===== src/rtl/instr_enc_pkg.sv =====
// Shared constants for the instruction encoder: mnemonic codes, opcodes, field positions, FSM states.
// Build with ENC_R0_CHECK_EN defined to reject records that write register 0.
package instr_enc_pkg;

    typedef enum logic [3:0] {
        OP_ALU  = 4'd0,
        OP_LW   = 4'd1,
        OP_LB   = 4'd2,
        OP_SW   = 4'd3,
        OP_B    = 4'd4,
        OP_BEQ  = 4'd5,
        OP_BNE  = 4'd6,
        OP_LI   = 4'd7,
        OP_ADDI = 4'd8,
        OP_ANDI = 4'd9,
        OP_ORI  = 4'd10
    } in_op_e;

    localparam logic [5:0] OPC_ALU  = 6'b100000;
    localparam logic [5:0] OPC_LW   = 6'b001111;
    localparam logic [5:0] OPC_LB   = 6'b000011;
    localparam logic [5:0] OPC_SW   = 6'b011111;
    localparam logic [5:0] OPC_B    = 6'b111111;
    localparam logic [5:0] OPC_BEQ  = 6'b000000;
    localparam logic [5:0] OPC_BNE  = 6'b000001;
    localparam logic [5:0] OPC_LI   = 6'b111000;
    localparam logic [5:0] OPC_ADDI = 6'b110000;
    localparam logic [5:0] OPC_ANDI = 6'b110010;
    localparam logic [5:0] OPC_ORI  = 6'b110011;

    localparam int OPC_LSB  = 26;
    localparam int RS_LSB   = 21;
    localparam int RD_LSB   = 16;
    localparam int RT_LSB   = 11;
    localparam int FUNC_LSB = 0;
    localparam int IMM_LSB  = 0;

    typedef enum logic [1:0] {
        ST_IDLE = 2'd0,
        ST_RUN  = 2'd1,
        ST_ERR  = 2'd2
    } enc_state_e;

    // Mnemonics whose Rd field names a destination register
    function automatic logic writes_rd(input logic [3:0] op);
        logic w;
        case (op)
            OP_ALU, OP_LW, OP_LB, OP_LI, OP_ADDI, OP_ANDI, OP_ORI: w = 1'b1;
            default: w = 1'b0;
        endcase
        return w;
    endfunction

endpackage


===== src/rtl/instr_encoder_if.sv =====
// Record-in / encoded-word-out handshake bundle of the instruction encoder.
interface instr_encoder_if;

    logic        In_Valid;
    logic        In_Ready;
    logic [3:0]  In_Op;
    logic [4:0]  In_Rs;
    logic [4:0]  In_Rd;
    logic [4:0]  In_Rt;
    logic [15:0] In_Imm;
    logic [3:0]  In_Func;
    logic        Out_Valid;
    logic        Out_Ready;
    logic [31:0] Out_Instr;
    logic [31:0] Out_Addr;

    modport master (
        output In_Valid, In_Op, In_Rs, In_Rd, In_Rt, In_Imm, In_Func, Out_Ready,
        input  In_Ready, Out_Valid, Out_Instr, Out_Addr
    );

    modport slave (
        input  In_Valid, In_Op, In_Rs, In_Rd, In_Rt, In_Imm, In_Func, Out_Ready,
        output In_Ready, Out_Valid, Out_Instr, Out_Addr
    );

endinterface


===== src/rtl/instr_field_pack.sv =====
// Combinational mnemonic-to-word mapping; flags records that cannot be encoded.
// With ENC_R0_CHECK_EN defined, a register-0 destination is also flagged.
module instr_field_pack
    import instr_enc_pkg::*;
(
    input  logic [3:0]  op,
    input  logic [4:0]  rs,
    input  logic [4:0]  rd,
    input  logic [4:0]  rt,
    input  logic [15:0] imm,
    input  logic [3:0]  func,
    output logic [31:0] instr,
    output logic        illegal
);

    logic [5:0]  opc_s;
    logic [4:0]  rs_s;
    logic [4:0]  rd_s;
    logic [15:0] lo_s;
    logic        bad_s;

    // Select opcode and mask fields the mnemonic does not use
    always_comb begin
        opc_s = 6'd0;
        rs_s  = rs;
        rd_s  = rd;
        lo_s  = imm;
        bad_s = 1'b0;
        case (op)
            OP_ALU: begin
                opc_s = OPC_ALU;
                lo_s  = 16'd0;
                lo_s[RT_LSB +: 5]   = rt;
                lo_s[FUNC_LSB +: 4] = func;
            end
            OP_LW:   opc_s = OPC_LW;
            OP_LB:   opc_s = OPC_LB;
            OP_SW:   opc_s = OPC_SW;
            OP_B: begin
                opc_s = OPC_B;
                rs_s  = 5'd0;
                rd_s  = 5'd0;
            end
            OP_BEQ:  opc_s = OPC_BEQ;
            OP_BNE:  opc_s = OPC_BNE;
            OP_LI: begin
                opc_s = OPC_LI;
                rs_s  = 5'd0;
            end
            OP_ADDI: opc_s = OPC_ADDI;
            OP_ANDI: opc_s = OPC_ANDI;
            OP_ORI:  opc_s = OPC_ORI;
            default: begin
                rs_s  = 5'd0;
                rd_s  = 5'd0;
                lo_s  = 16'd0;
                bad_s = 1'b1;
            end
        endcase
    end

    // Assemble the word from the package field positions
    always_comb begin
        instr = 32'd0;
        instr[OPC_LSB +: 6]  = opc_s;
        instr[RS_LSB +: 5]   = rs_s;
        instr[RD_LSB +: 5]   = rd_s;
        instr[IMM_LSB +: 16] = lo_s;
    end

`ifdef ENC_R0_CHECK_EN
    assign illegal = bad_s | (writes_rd(op) & (rd == 5'd0));
`else
    assign illegal = bad_s;
`endif

endmodule


===== src/rtl/instr_encoder.sv =====
// Instruction encoder: FSM, address counter, word counter and one-entry output register.
// Register-0 destination checking is enabled by defining ENC_R0_CHECK_EN.
module instr_encoder
    import instr_enc_pkg::*;
(
    input  logic        Clk,
    input  logic        Reset_n,
    input  logic        Base_Ld,
    input  logic [31:0] Base_Addr,
    input  logic        Err_Clr,
    output logic        Err,
    output logic [15:0] Count,
    instr_encoder_if.slave bus
);

    enc_state_e  state_r;
    enc_state_e  state_s;
    logic [31:0] addr_r;
    logic        out_valid_r;
    logic [31:0] out_instr_r;
    logic [31:0] out_addr_r;
    logic        err_r;
    logic [15:0] count_r;

    logic [31:0] packed_s;
    logic        illegal_s;
    logic        in_ready_s;
    logic        in_fire_s;
    logic        accept_s;
    logic        flag_s;
    logic        load_s;
    logic        out_fire_s;
    logic [31:0] base_s;

    instr_field_pack u_pack (
        .op      (bus.In_Op),
        .rs      (bus.In_Rs),
        .rd      (bus.In_Rd),
        .rt      (bus.In_Rt),
        .imm     (bus.In_Imm),
        .func    (bus.In_Func),
        .instr   (packed_s),
        .illegal (illegal_s)
    );

    // Reset_n gates In_Ready so nothing is accepted while reset is held
    assign in_ready_s = Reset_n && (state_r != ST_ERR) && (!out_valid_r || bus.Out_Ready);
    assign in_fire_s  = bus.In_Valid && in_ready_s;
    assign accept_s   = in_fire_s && !illegal_s;
    assign flag_s     = in_fire_s && illegal_s && !Err_Clr;
    assign load_s     = Base_Ld && (state_r == ST_IDLE);
    assign out_fire_s = out_valid_r && bus.Out_Ready;
    assign base_s     = load_s ? Base_Addr : addr_r;

    // Next-state logic
    always_comb begin
        state_s = state_r;
        case (state_r)
            ST_IDLE: begin
                if (flag_s)        state_s = ST_ERR;
                else if (accept_s) state_s = ST_RUN;
                else               state_s = ST_IDLE;
            end
            ST_RUN: begin
                if (flag_s)                        state_s = ST_ERR;
                else if (Base_Ld && !out_valid_r)  state_s = ST_IDLE;
                else                               state_s = ST_RUN;
            end
            ST_ERR: begin
                if (Err_Clr) state_s = ST_IDLE;
                else         state_s = ST_ERR;
            end
            default: state_s = ST_IDLE;
        endcase
    end

    // State register
    always_ff @(posedge Clk or negedge Reset_n) begin
        if (!Reset_n) state_r <= ST_IDLE;
        else          state_r <= state_s;
    end

    // Address counter; 32-bit add wraps 0xFFFFFFFC to 0
    always_ff @(posedge Clk or negedge Reset_n) begin
        if (!Reset_n)      addr_r <= 32'd0;
        else if (accept_s) addr_r <= base_s + 32'd4;
        else if (load_s)   addr_r <= Base_Addr;
        else               addr_r <= addr_r;
    end

    // Output pipeline register, held while the writer stalls
    always_ff @(posedge Clk or negedge Reset_n) begin
        if (!Reset_n) begin
            out_valid_r <= 1'b0;
            out_instr_r <= 32'd0;
            out_addr_r  <= 32'd0;
        end else if (accept_s) begin
            out_valid_r <= 1'b1;
            out_instr_r <= packed_s;
            out_addr_r  <= base_s;
        end else if (out_fire_s) begin
            out_valid_r <= 1'b0;
        end else begin
            out_valid_r <= out_valid_r;
        end
    end

    // Sticky error flag; clear wins over a simultaneous illegal record
    always_ff @(posedge Clk or negedge Reset_n) begin
        if (!Reset_n)     err_r <= 1'b0;
        else if (Err_Clr) err_r <= 1'b0;
        else if (flag_s)  err_r <= 1'b1;
        else              err_r <= err_r;
    end

    // Saturating count of words handed to the writer
    always_ff @(posedge Clk or negedge Reset_n) begin
        if (!Reset_n)                                count_r <= 16'd0;
        else if (load_s)                             count_r <= 16'd0;
        else if (out_fire_s && count_r != 16'hFFFF)  count_r <= count_r + 16'd1;
        else                                         count_r <= count_r;
    end

    assign bus.In_Ready  = in_ready_s;
    assign bus.Out_Valid = out_valid_r;
    assign bus.Out_Instr = out_instr_r;
    assign bus.Out_Addr  = out_addr_r;
    assign Err           = err_r;
    assign Count         = count_r;

endmodule


===== src/flat_wrapper.sv =====
// flat-port wrapper written by rule: the top's interface ports become plain ports
module instr_encoder_flat import instr_enc_pkg::*;
  (Clk, Reset_n, Base_Ld, Base_Addr, Err_Clr, Err, Count, bus_In_Valid, bus_In_Op, bus_In_Rs, bus_In_Rd, bus_In_Rt, bus_In_Imm, bus_In_Func, bus_Out_Ready, bus_In_Ready, bus_Out_Valid, bus_Out_Instr, bus_Out_Addr);
  instr_encoder_if bus_i ();
  input  logic Clk;
  input  logic Reset_n;
  input  logic Base_Ld;
  input  logic [31:0] Base_Addr;
  input  logic Err_Clr;
  output logic Err;
  output logic [15:0] Count;
  input wire logic [$bits(bus_i.In_Valid)-1:0] bus_In_Valid;
  input wire logic [$bits(bus_i.In_Op)-1:0] bus_In_Op;
  input wire logic [$bits(bus_i.In_Rs)-1:0] bus_In_Rs;
  input wire logic [$bits(bus_i.In_Rd)-1:0] bus_In_Rd;
  input wire logic [$bits(bus_i.In_Rt)-1:0] bus_In_Rt;
  input wire logic [$bits(bus_i.In_Imm)-1:0] bus_In_Imm;
  input wire logic [$bits(bus_i.In_Func)-1:0] bus_In_Func;
  input wire logic [$bits(bus_i.Out_Ready)-1:0] bus_Out_Ready;
  output wire logic [$bits(bus_i.In_Ready)-1:0] bus_In_Ready;
  output wire logic [$bits(bus_i.Out_Valid)-1:0] bus_Out_Valid;
  output wire logic [$bits(bus_i.Out_Instr)-1:0] bus_Out_Instr;
  output wire logic [$bits(bus_i.Out_Addr)-1:0] bus_Out_Addr;
  assign bus_i.In_Valid = bus_In_Valid;
  assign bus_i.In_Op = bus_In_Op;
  assign bus_i.In_Rs = bus_In_Rs;
  assign bus_i.In_Rd = bus_In_Rd;
  assign bus_i.In_Rt = bus_In_Rt;
  assign bus_i.In_Imm = bus_In_Imm;
  assign bus_i.In_Func = bus_In_Func;
  assign bus_i.Out_Ready = bus_Out_Ready;
  assign bus_In_Ready = bus_i.In_Ready;
  assign bus_Out_Valid = bus_i.Out_Valid;
  assign bus_Out_Instr = bus_i.Out_Instr;
  assign bus_Out_Addr = bus_i.Out_Addr;
  instr_encoder u_core (.Clk(Clk), .Reset_n(Reset_n), .Base_Ld(Base_Ld), .Base_Addr(Base_Addr), .Err_Clr(Err_Clr), .Err(Err), .Count(Count), .bus(bus_i));
endmodule

===== config.mk =====
export PLATFORM = ihp-sg13g2
export DESIGN_NAME = instr_encoder_flat
export DESIGN_NICKNAME = d
export VERILOG_FILES = /design/src/rtl/instr_enc_pkg.sv /design/src/rtl/instr_encoder_if.sv /design/src/rtl/instr_field_pack.sv /design/src/rtl/instr_encoder.sv /design/src/flat_wrapper.sv
export SDC_FILE = /design/constraint.sdc
export NUM_CORES = 1
export LEC_CHECK = 0
export BUFFER_PORTS_ARGS = -buffer_cell sg13g2_buf_1
export CORE_MARGIN = 25
export CORE_UTILIZATION = 55
export DETAILED_ROUTE_END_ITERATION = 10
export PLACE_DENSITY_LB_ADDON = 0.3
export REMOVE_ABC_BUFFERS = 1
export SYNTH_ARGS = -nofsm -noshare
export SYNTH_HDL_FRONTEND = slang
export SYNTH_SLANG_ARGS = --single-unit

===== constraint.sdc =====
create_clock -name Clk -period 2.62 [get_ports Clk]
set_input_delay 0.131 -clock Clk [delete_from_list [all_inputs] [get_ports Clk]]
set_output_delay 0.131 -clock Clk [all_outputs]
set_load 0.005 [all_outputs]

# --- After elaboration in Yosys (flattened, before gate mapping) ---
# Index checks and enable logic that the tools add are counted.
# W data, S select, Z words.
totals:
  register_bits: 116
  input_bits: 77
  output_inout_bits: 83
  elab_cells: 64
classes:
  n_addsub: 2
  eq_ne: 14
  n_mux: 19
  reduce_logical: 22
ops:
  columns: ["operator", "count"]
  rows:
  - ["$mux W32", 2]
  - ["$pmux W6 S10", 1]
  - ["$add A32 B3 Y32 const B", 1]
  - ["$mux W16", 2]
  - ["$pmux W16 S2", 1]
  - ["$reduce_or A10 Y1", 2]
  - ["$add A16 B1 Y16 const B", 1]
  - ["$eq A4 B3 Y1 const B", 4]
  - ["$ne A16 B16 Y1 const B", 1]
  - ["$eq A4 B4 Y1 const B", 3]
  - ["$reduce_or A11 Y1", 1]
  - ["$logic_and A1 B1 Y1", 10]
  - ["$mux W5", 2]
  - ["$reduce_or A9 Y1", 1]
  - ["$eq A4 B2 Y1 const B", 2]
  - ["$mux W1", 7]
  - ["$mux W2", 3]
  - ["$pmux W2 S3", 1]
  - ["$reduce_bool A2 Y1", 3]
  - ["$eq A4 B1 Y1 const B", 1]
  - ["$logic_not A4 Y1", 1]
  - ["$eq A2 B1 Y1 const B", 1]
  - ["$eq A2 B2 Y1 const B", 1]
  - ["$logic_not A1 Y1", 2]
  - ["3 further kinds", 3]

# --- Depth between registers and ports, before layout ---
# Gate-level depths: netlist (run 1).
depth:
  depth_word: 8
  depth_mapped: 10

# --- By module ---
# Synthesis (run 1) repeated with hierarchy kept, for this count alone.
hier_totals:
  cells_unflattened: 607
  area_unflattened_um2: 11412.3
modules_own_cells:
  columns: ["mod", "n_inst", "cells_each", "area_per_inst_um2"]
  rows:
  - ["instr_encoder", 1, 493, 10305.6]
  - ["instr_field_pack", 1, 114, 1106.7]

# --- Least setup slack after synthesis (run 1) ---
# Ideal clock, no wire load.
synth_path:
  path_type: "register -> register"
  from: "register u_core.state_r[0]"
  to: "register u_core.out_addr_r[11] (netlist: u_core.bus.Out_Addr[11])"
  arrival_ns: 1.233
  t_required_ns: 2.498
  path_slack_ns: 1.265
  stages_incl_launch_ff: 9
  synth_period_minus_slack_ns: 1.355
  cell_sequence: "dfrbpq_1 > or2_1 > buf_4 > nor2_2 > buf_2 > buf_2 > buf_2 > mux2_1 > mux2_1"
synth_via:
  elab_chain_len: 5
  elab_cells_between_ends: 8
  cone_classes: "eq/ne: 1; mux: 1; reduce/logical: 6"
synth_lines:
  columns: ["element", "line", "rtl"]
  rows:
  - ["start: declaration", "instr_encoder.sv:16", "enc_state_e state_r;"]
  - ["start signal: assignment", "instr_encoder.sv:80", "else state_r <= state_s;"]
  - ["$ne A2 B2 Y1", "instr_encoder.sv:47", "assign in_ready_s = Reset_n && (state_r != ST_ERR) && (!out_valid_r || bus.Out_Ready);"]
  - ["$logic_and A1 B1 Y1 (2 in a row)", "instr_encoder.sv:47", null]
  - ["$logic_and A1 B1 Y1", "instr_encoder.sv:48", "assign in_fire_s = bus.In_Valid && in_ready_s;"]
  - ["$logic_and A1 B1 Y1", "instr_encoder.sv:49", "assign accept_s = in_fire_s && !illegal_s;"]
  - ["end signal: assignment", "instr_encoder.sv:100", "out_addr_r <= base_s;"]
  - ["end: declaration", "instr_encoder.sv:21", "logic [31:0] out_addr_r;"]
# Several ways; a longest one is shown, not always the timed one.
# A chain may end at the register's enable or synchronous reset.

# --- Final worst setup path (run 1) ---
layout_path:
  from: "register u_core.state_r[0]"
  to: "register u_core.addr_r[9]"
layout_via:
  elab_chain_len: 6
  elab_cells_between_ends: 10
  cone_classes: "add/sub: 1; eq/ne: 1; mux: 2; reduce/logical: 6"
layout_lines:
  columns: ["element", "line", "rtl"]
  rows:
  - ["parallel branches: the longest is 5 deep, another holds $add A32 B3 Y32", null, null]
  - ["$mux W32 (*)", "instr_encoder.sv:86", "else if (accept_s) addr_r <= base_s + 32'd4;"]
  - ["end signal: assignment", "instr_encoder.sv:86", null]
  - ["end signal: assignment", "instr_encoder.sv:87", "else if (load_s) addr_r <= Base_Addr;"]
  - ["end signal: assignment", "instr_encoder.sv:88", "else addr_r <= addr_r;"]
  - ["end: declaration", "instr_encoder.sv:18", "logic [31:0] addr_r;"]
# Mark *: on every way between the ends.

==> flow_metrics.env, run 1 <==
export IMPL_status="finished, violations left"
export IMPL_violations="max-fanout violations"
export IMPL_skew_ns=0.0101
export IMPL_grt_max_degree=17
export IMPL_grt_pass1_vias=5577
export IMPL_ctsHoldBuffers=30
export IMPL_fin_hold_ws_ns=0.0360
export IMPL_synth_area_mm2=0.0108
export IMPL_clock_power_share_pct=39.3
export IMPL_period_minus_slack_ns=1.94
export IMPL_required_ns=2.86
export IMPL_synth_area_per_cell_um2=17.9
export IMPL_metal4RoutedLength_um=561
export IMPL_port_buffers=159
export IMPL_cp_end_kind="flop"
export IMPL_crit_buf_inv=2
export IMPL_ys_warn_count=1
export IMPL_clock_sinks=116
export IMPL_crit_slowest_cell="a221oi_1"
export IMPL_drive_gt1_share_pct=6.06
export IMPL_drt_metal2_wl_um=13900
export IMPL_slowest_delay_ns=0.42
export IMPL_start_util_pct=56.9
export IMPL_switching_share_pct=20.1
export IMPL_setup_violations=0
export IMPL_drtIter0Drc=371
export IMPL_intPower_uw=5150
export IMPL_synthDistinctLibCells=33
export IMPL_pwr_share_comb_pct=12.8
export IMPL_yosys_top_cells_area="dfrbpq_1 (53%), mux2_1 (8.4%), o21ai_1 (6.0%)"
export IMPL_tightest_slew_ns=0.486
export IMPL_io_pins=160
export IMPL_place_congestion=0.590
export IMPL_ys_seq_elements=116
export IMPL_core_area_mm2=0.0190
export IMPL_wl_metal3_um=11300
export IMPL_grt_pass1_wl_um=39300
export IMPL_drv_cap=0
export IMPL_fin_crit_sh_pct=74.1
export IMPL_post_route_cell_area_mm2=0.0141
export IMPL_syn2layout_area_growth_pct=30.0
export IMPL_vias_per_cell=6.18
export IMPL_hold_class="in2reg"
export IMPL_root_buffer="buf_8"
export IMPL_slew_violations=0
export IMPL_rows=36
export IMPL_cts_tree="built"
export IMPL_drt_drc_violations_left=0
export IMPL_final_nets=942
export IMPL_htreeDepth=5
export IMPL_dp_hpwl_um=19200
export IMPL_clockBufferDepth=3
export IMPL_drv_fanout=1
export IMPL_ant_nets=0
export IMPL_die_h_um=190
export IMPL_yosysSeqAreaShare_pct=52.5
export IMPL_taps=0
export IMPL_setup_worst_path_class="reg2reg"
export IMPL_fill_cells=818
export IMPL_clock_fmax_ghz=0.515
export IMPL_dr_total_vias=5409
export IMPL_hold_viol_final=0
export IMPL_postCtsSetupBuffers=0
export IMPL_antenna_found_initial=0
export IMPL_cp_top_family="simple AND/OR/NAND/NOR gates"
export IMPL_netlist_area_leader_share_pct=52.5
export IMPL_antenna_cells=0
export IMPL_die_w_um=190
export IMPL_first_pass_iters=5
export IMPL_relSlewSlack_pct=80.6
export IMPL_p_per_area_mw_per_mm2=459
export IMPL_dieArea_mm2=0.0362
export IMPL_seq_power_share_pct=48.0
export IMPL_startpoint_type="flop"
export IMPL_track_usage_pct=9.46
export IMPL_synth_top_area_cell="dfrbpq_1"
export IMPL_power_uw=6450
export IMPL_cp_max_fo=7
export IMPL_p_sw_uw=1300
export IMPL_overflow=0
export IMPL_pre_cts_ws_ns=0.704
export IMPL_cts_resized=0
export IMPL_rr_worst_depth=8
export IMPL_setup_ws_ns=0.677
export IMPL_drt_total_wl_um=25800
export IMPL_placed_area_mm2=0.0120
export IMPL_routedWlPerCell_um=29.4
export IMPL_worst_path_stages=8
export IMPL_rsz0062_at_grt="no"
export IMPL_p_leak_uw=0.420
export IMPL_syn_inst=606
export IMPL_worstPathArrival_ns=2.19
export IMPL_clkTransAtPathRegs_ns=0.02
export IMPL_numCtsBuffers=49
export IMPL_ir_drop_mv=15.0
export IMPL_clock_latency_ns=0.36
export IMPL_hold_path_cell_count=4
export IMPL_crit_path_cell_trace="nand2b_1 > nand4_1 > a221oi_1 > buf_1 > buf_1 > nand4_1 > xnor2_1 > mux2_1"
state kept, by name, indices dropped and copies added (netlist names):
name                  count
u_core.bus.Out_Instr     32
u_core.state_r            2
u_core.bus.Out_Valid      1
u_core.addr_r            32
u_core.bus.Out_Addr      32
u_core.Err                1
u_core.Count             16
cells in the final DEF (no fill, tap or decap), drive strengths merged:
cell type / netlist / final
dfrbpq: 116 / 116
or2: 4 / 4
nor4: 6 / 6
nor2: 28 / 28
nor3: 6 / 6
nand4: 24 / 24
or3: 1 / 1
xnor2: 23 / 23
nand3: 29 / 29
a21oi: 25 / 25
a221oi: 4 / 4
or4: 8 / 8
xor2: 15 / 15
buf: 42 / 269
nor2b: 2 / 2
dlygate4sd3: 0 / 30
and4: 6 / 6
nand2: 82 / 82
and3: 10 / 10
o21ai: 71 / 71
nand3b: 1 / 1
and2: 27 / 27
a22oi: 5 / 5
inv: 11 / 23
a21o: 5 / 5
nand2b: 5 / 5
mux2: 50 / 50
cells by family (layout without fill, tap and decap cells):
logic type | after synthesis | count (layout) | synth area share, %
xor+xnor | 38 | 38 | 5.10
compound gates | 110 | 110 | 9.68
flops | 116 | 116 | 52.5
mux | 50 | 50 | 8.39
simple gates | 239 | 239 | 20.0
buf+inv | 53 | 322 | 4.33
synth_stat cells:
library cell and count:
buf_4 4, or4_1 8, buf_1 26, nor2_1 26, xor2_1 15, nand2_1 82
xnor2_1 23, nand2b_1 5, a21oi_1 25, a22oi_1 5, or3_1 1, and4_1 6
and2_1 27, a21o_1 5, inv_2 1, inv_1 10, nor3_1 6, buf_8 1
or2_1 4, nand3b_1 1, a221oi_1 4, buf_2 10, nor2_2 2, and3_1 10
nor4_2 1, mux2_1 50, nor4_1 5, dfrbpq_1 116, o21ai_1 71, nand4_1 24
nand3_1 29, nor2b_1 2, buf_16 1
area by class of cell:
cell class | count | area [um^2] | share of cell area [%]
clock buffer | 49 | 1500 | 10.7
clock inverter | 12 | 65.3 | 0.464
inverter | 11 | 61.7 | 0.439
multi-input combinational | 437 | 4670 | 33.2
sequential | 116 | 5680 | 40.4
timing repair buffer | 250 | 2090 | 14.8
worst reg2reg max path: cells and delay by family, from the launching register on:
kind / cells / stage delay (ns)
multiplexers: 1 / 0.11
AND/OR/NAND/NOR: 3 / 0.57
flip-flops: 1 / 0.21
AO/OA/AOI/OAI: 1 / 0.42
buffers and inverters: 2 / 0.38
XOR/XNOR: 1 / 0.13
power by group through the flow:
| stage | Sequential [uW] | Combinational [uW] | Clock (uW) |
|---|---|---|---|
| 2_1_floorplan | 3080 | 426 | 0 |
| 3_3_place_gp | 3090 | 779 | 0 |
| 3_5_place_dp | 3110 | 799 | 0 |
| 4_1_cts | 3100 | 837 | 2550 |
| 5_1_grt | 3130 | 919 | 2650 |
| 6_report | 3090 | 823 | 2530 |
through the flow:
stage	instances	util [%]	TNS (ns)
4_1_cts	875	74.0	0
6_report	875	74.0	0
5_1_grt	875	74.0	0
3_5_place_dp	784	63.2	0
3_3_place_gp	784	63.2	0
2_1_floorplan	564	-	-6.76
routing by layer:
metal / part of all wire (%) / up-vias / GRT usage [%]
Metal5: 0.023 / - / 0
Metal3: 44 / 111 / 14.5
Metal1: - / 2744 / -
Metal2: 54 / 2550 / 24.1
Metal4: 2.2 / 4 / 0.307
final timing paths:
check / startpoint / slack [ns] / to
worst max-delay path: u_core.state_r[0] / 0.68 / u_core.addr_r[9]
worst min-delay path: bus_In_Func[1] / 0.04 / u_core.bus.Out_Instr[1]
worst max register to register: u_core.state_r[0] / 0.68 / u_core.addr_r[9]
worst min register to register: u_core.bus.Out_Instr[5] / 0.28 / u_core.bus.Out_Instr[5]
max in group asynchronous: Reset_n / 1.20 / u_core.bus.Out_Addr[26]
min in group asynchronous: Reset_n / 0.22 / u_core.bus.Out_Instr[11]
Note: power is estimated with default switching activity, not from simulation.
==> run 2, diff against run 1 <==
--- a/config.mk
+++ b/config.mk
@@ -7,7 +7,7 @@
 export LEC_CHECK = 0
 export BUFFER_PORTS_ARGS = -buffer_cell sg13g2_buf_1
 export CORE_MARGIN = 25
-export CORE_UTILIZATION = 55
+export CORE_UTILIZATION = 49
 export DETAILED_ROUTE_END_ITERATION = 10
 export PLACE_DENSITY_LB_ADDON = 0.3
 export REMOVE_ABC_BUFFERS = 1
==> constraint.sdc (replaced) <==
create_clock -name Clk -period 1.7 [get_ports Clk]
set_input_delay 0.085 -clock Clk [delete_from_list [all_inputs] [get_ports Clk]]
set_output_delay 0.085 -clock Clk [all_outputs]
set_load 0.005 [all_outputs]
==> flow_metrics.env, run 2 (same netlist as run 1, synthesis figures left out) <==
export IMPL_antenna_cells=0
export IMPL_port_buffers=159
export IMPL_hold_class="in2reg"
export IMPL_reg2reg_slack_ns=0.11
export IMPL_violations="max-fanout violations"
export IMPL_dieArea_mm2=0.0394
export IMPL_taps=0
export IMPL_cp_top_family="simple AND/OR/NAND/NOR gates"
export IMPL_rr_worst_depth=8
export IMPL_setup_worst_path_class="reg2reg"
export IMPL_crit_buf_inv=2
export IMPL_rows=38
export IMPL_final_nets=974
export IMPL_track_usage_pct=8.79
export IMPL_vias_per_cell=6.03
export IMPL_worstPathArrival_ns=1.83
export IMPL_rr_startpoint="u_core.state_r[1]"
export IMPL_worst_path_stages=8
export IMPL_status="finished, violations left"
export IMPL_first_pass_iters=4
export IMPL_metal4RoutedLength_um=709
export IMPL_p_leak_uw=0.543
export IMPL_layout_common_cells="buf_1 (232), dfrbpq_1 (116), nand2_1 (82)"
export IMPL_drv_cap=0
export IMPL_hold_path_cell_count=3
export IMPL_clock_fmax_ghz=0.628
export IMPL_grt_pass1_vias=5709
export IMPL_setup_violations=0
export IMPL_grt_max_degree=17
export IMPL_die_h_um=199
export IMPL_drive_gt1_share_pct=6.50
export IMPL_drt_drc_violations_left=0
export IMPL_clock_latency_ns=0.37
export IMPL_r2r_end="u_core.addr_r[25]"
export IMPL_skew_ns=0.0156
export IMPL_antenna_found_initial=0
export IMPL_place_congestion=0.588
export IMPL_layout_commonest_cell="buf_1"
export IMPL_core_area_mm2=0.0212
export IMPL_drv_fanout=1
export IMPL_pre_cts_ws_ns=0.0205
export IMPL_hold_viol_final=0
export IMPL_routedWlPerCell_um=28.3
export IMPL_dp_hpwl_um=19500
export IMPL_highest_layer="Metal4"
export IMPL_crit_path_cell_trace="nor2_2 > buf_1 > nand3_1 > a22oi_1 > nand4_1 > buf_1 > or4_1 > nand4_1"
export IMPL_slew_violations=0
export IMPL_rsz0062_at_grt="no"
export IMPL_grt_pass1_wl_um=40000
export IMPL_die_w_um=199
export IMPL_clock_sinks=116
export IMPL_crit_slowest_cell="nand4_1"
export IMPL_setup_ws_ns=0.108
export IMPL_io_pins=160
export IMPL_clkTransAtPathRegs_ns=0.03
export IMPL_fin_crit_sh_pct=93.6
export IMPL_cp_max_fo=7
export IMPL_syn2layout_area_growth_pct=33.6
export IMPL_numCtsBuffers=49
export IMPL_htreeDepth=5
export IMPL_cts_resized=0
export IMPL_drt_metal2_wl_um=13200
export IMPL_wl_metal3_um=11800
export IMPL_p_per_area_mw_per_mm2=690
export IMPL_clockBufferDepth=3
export IMPL_root_buffer="buf_8"
export IMPL_cp_end_kind="flop"
export IMPL_dr_total_vias=5469
export IMPL_holdPathEnd="u_core.addr_r[10]"
export IMPL_slowest_delay_ns=0.23
export IMPL_tightest_slew_ns=0.290
export IMPL_drt_total_wl_um=25700
export IMPL_period_minus_slack_ns=1.59
export IMPL_start_util_pct=50.9
export IMPL_ant_nets=0
export IMPL_required_ns=1.94
export IMPL_power_uw=9970
export IMPL_drtIter0Drc=408
export IMPL_cts_tree="built"
export IMPL_hold_path_startpoint="Base_Addr[10]"
export IMPL_ir_drop_mv=7.78
export IMPL_overflow=0
export IMPL_relSlewSlack_pct=88.4
export IMPL_startpoint_type="flop"
run 2: power breakdown:
group | internal, uW | switching [uW]
logic | 638 | 653
clock network | 2800 | 1120
registers | 4530 | 230
total | 7970 | 2000
run 2: worst max path at each step:
| stage | from | to | slack [ns] |
|---|---|---|---|
| 5_1_grt | u_core.state_r[0] | u_core.addr_r[25] | 0.01 |
| 3_3_place_gp | u_core.state_r[1] | u_core.addr_r[14] | 0.15 |
| 3_5_place_dp | u_core.state_r[0] | u_core.addr_r[14] | 0.02 |
| 6_report | u_core.state_r[1] | u_core.addr_r[25] | 0.11 |
| 4_1_cts | u_core.state_r[1] | u_core.addr_r[14] | 0.03 |
| 2_1_floorplan | u_core.state_r[0] | u_core.state_r[0] | -1.11 |
run 2: through the flow:
stage / hold slack, ns / cell area, um^2 / cells / utilization [%] / TNS, ns
final: 0.0195 / 14400 / 907 / 68.0 / 0
after global routing: 0.00420 / 14400 / 907 / 68.0 / 0
after CTS: 0.00462 / 14400 / 904 / 67.9 / 0
after detailed placement: 0.253 / 12100 / 799 / 57.1 / 0
after global placement: 0.249 / 12100 / 799 / 57.1 / 0
after floorplan: 0.166 / 10400 / 564 / - / -70.54
run 2: cell type report:
cell class	count	area [um^2]
clock buffers	49	1500
fillers	967	6790
multi-input cells	437	4670
clock inverters	12	65.3
inverters	11	61.7
flip-flops and latches	116	5680
repair buffers	282	2470
run 2: metal layers:
metal   vias up  track usage [%]
Metal5        -                0
Metal4        0            0.158
Metal3      134             14.0
Metal2     2526             21.8
Metal1     2809                -
run 2: worst reg2reg max path: stages, from the launching register on:
cell and delay (ns):
dfrbpq_1 0.21, nor2_2 0.12, buf_1 0.18, nand3_1 0.14, a22oi_1 0.21, nand4_1 0.23
buf_1 0.15, or4_1 0.19, nand4_1 0.05
run 2: repair_timing:
item	CTS	global route
hold buffers	44	0
setup buffers	0	3
endpoints found under the hold margin	37	0
setup endpoints to repair	0	8
==> run 3, diff against run 2 <==
--- a/config.mk
+++ b/config.mk
@@ -10,7 +10,6 @@
 export CORE_UTILIZATION = 49
 export DETAILED_ROUTE_END_ITERATION = 10
 export PLACE_DENSITY_LB_ADDON = 0.3
-export REMOVE_ABC_BUFFERS = 1
 export SYNTH_ARGS = -nofsm -noshare
 export SYNTH_HDL_FRONTEND = slang
 export SYNTH_SLANG_ARGS = --single-unit
==> flow_metrics.env, run 3 (same netlist as run 1, synthesis figures left out) <==
export IMPL_status="finished, violations left"
export IMPL_violations="max-fanout violations"
export IMPL_layout_commonest_cell="buf_1"
export IMPL_grt_max_degree=17
export IMPL_grt_pass1_wl_um=40800
export IMPL_numCtsBuffers=49
export IMPL_drtIter0Drc=461
export IMPL_die_h_um=199
export IMPL_setup_worst_path_class="in2reg"
export IMPL_metal4RoutedLength_um=830
export IMPL_core_area_mm2=0.0212
export IMPL_grt_pass1_vias=5694
export IMPL_synth_nets=683
export IMPL_overflow=0
export IMPL_syn2layout_area_growth_pct=33.9
export IMPL_clkTransAtPathRegs_ns=0.02
export IMPL_clock_fmax_ghz=0.622
export IMPL_power_uw=9970
export IMPL_port_buffers=159
export IMPL_fill_cells=964
export IMPL_relSlewSlack_pct=89.5
export IMPL_rsz0062_at_grt="no"
export IMPL_dr_total_vias=5494
export IMPL_cts_tree="built"
export IMPL_antenna_cells=0
export IMPL_dieArea_mm2=0.0394
export IMPL_setup_violations=0
export IMPL_drv_fanout=1
export IMPL_cp_max_fo=7
export IMPL_highest_layer="Metal4"
export IMPL_period_minus_slack_ns=1.61
export IMPL_clock_latency_ns=0.37
export IMPL_vias_per_cell=6.06
export IMPL_rr_worst_depth=9
export IMPL_antenna_found_initial=0
export IMPL_startpoint_type="input port"
export IMPL_ant_nets=0
export IMPL_p_per_area_mw_per_mm2=688
export IMPL_worstPathArrival_ns=1.85
export IMPL_r2r_end="u_core.addr_r[9]"
export IMPL_htreeDepth=5
export IMPL_dp_hpwl_um=20100
export IMPL_drv_cap=0
export IMPL_clock_sinks=116
export IMPL_p_leak_uw=0.543
export IMPL_drt_drc_violations_left=0
export IMPL_routedWlPerCell_um=29.6
export IMPL_rows=38
export IMPL_root_buffer="buf_8"
export IMPL_track_usage_pct=9.21
export IMPL_worstSetupEndpoint="u_core.addr_r[9]"
export IMPL_io_pins=160
export IMPL_start_util_pct=50.9
export IMPL_cp_end_kind="flop"
export IMPL_drt_metal2_wl_um=14000
export IMPL_drive_gt1_share_pct=7.39
export IMPL_layout_common_cells="buf_1 (225), dfrbpq_1 (116), nand2_1 (80)"
export IMPL_fin_crit_sh_pct=94.6
export IMPL_hold_viol_final=0
export IMPL_ir_drop_mv=8.36
export IMPL_final_nets=974
export IMPL_drt_total_wl_um=26900
export IMPL_rr_startpoint="u_core.state_r[1]"
export IMPL_slew_violations=0
export IMPL_critPathLaunch="Base_Ld"
export IMPL_required_ns=1.95
export IMPL_first_pass_iters=5
export IMPL_taps=0
export IMPL_tightest_slew_ns=0.264
export IMPL_place_congestion=0.596
export IMPL_reg2reg_slack_ns=0.10
export IMPL_hold_class="in2reg"
export IMPL_clockBufferDepth=3
export IMPL_skew_ns=0.00658
export IMPL_die_w_um=199
export IMPL_wl_metal3_um=12000
export IMPL_setup_tns_ns=0
## run 3: changes by cell type in the layout (fill, tap and decap cells not counted)
| cell | previous run | this run |
|---|---|---|
| buf_1 | 232 | 225 |
| buf_2 | 4 | 11 |
| buf_4 | 2 | 0 |
| dlygate4sd3_1 | 44 | 46 |
| nand2_1 | 82 | 80 |
| nand2_2 | 0 | 2 |
| nor4_1 | 5 | 4 |
| nor4_2 | 1 | 2 |
## run 3: worst min-delay path by stage
stage,from,endpoint,slack [ns],cells past startpoint
final,Base_Addr[26],u_core.addr_r[26],0.01,3
after global routing,Base_Addr[26],u_core.addr_r[26],0.005,3
after CTS,Base_Addr[10],u_core.addr_r[10],0.002,3
after detailed placement,bus_In_Rs[2],u_core.bus.Out_Instr[23],0.25,3
after global placement,bus_In_Rd[3],u_core.bus.Out_Instr[19],0.25,3
after floorplan,Err_Clr,u_core.Err,0.17,1
## run 3: what timing repair did
action                                  in CTS  in global routing
hold endpoints to repair                    40                  0
endpoints found under the setup margin       2                 39
pin swaps                                    2                  3
setup buffers                                2                  2
hold buffers                                46                  0
gates resized for setup                      1                  8
## run 3: layout make-up
type                    instances  area [um^2]  area share, %
multi-input cells             437         4680           32.3
repair buffers                282         2480           17.2
inverters                      11         61.7          0.426
clock inverters                12         65.3          0.451
flip-flops and latches        116         5680           39.2
clock buffers                  49         1500           10.4
## run 3: through the flow
| step | instance area [um^2] | hold slack (ns) | util [%] | std cells | worst slack, ns |
|---|---|---|---|---|---|
| after global routing | 14500 | 0.00471 | 68.2 | 907 | 0.00513 |
| after global placement | 12100 | 0.250 | 57.0 | 796 | 0.156 |
| after detailed placement | 12100 | 0.253 | 57.0 | 796 | 0.0305 |
| after CTS | 14400 | 0.00198 | 68.0 | 905 | 0.00449 |
| after floorplan | 10800 | 0.166 | - | 606 | 0.345 |
| final | 14500 | 0.0146 | 68.2 | 907 | 0.0922 |
## run 3: routing by layer
metal / track usage (%) / vias to the layer above
Metal5: 0 / -
Metal4: 0 / 0
Metal3: 14.4 / 149
Metal2: 23.4 / 2533
Metal1: - / 2812
## run 3: worst max-delay path, stage by stage
cell	delay (ns)
dlygate4sd3_1	0.36
buf_1	0.12
buf_1	0.18
buf_1	0.16
nand3_1	0.11
a22oi_1	0.20
buf_1	0.12
buf_1	0.11
nand4_1	0.16
xnor2_1	0.13
mux2_1	0.11
## run 3: power breakdown
| part | switching (uW) | internal, uW |
|---|---|---|
| Sequential | 230 | 4530 |
| Clock | 1090 | 2800 |
| Combinational | 678 | 643 |
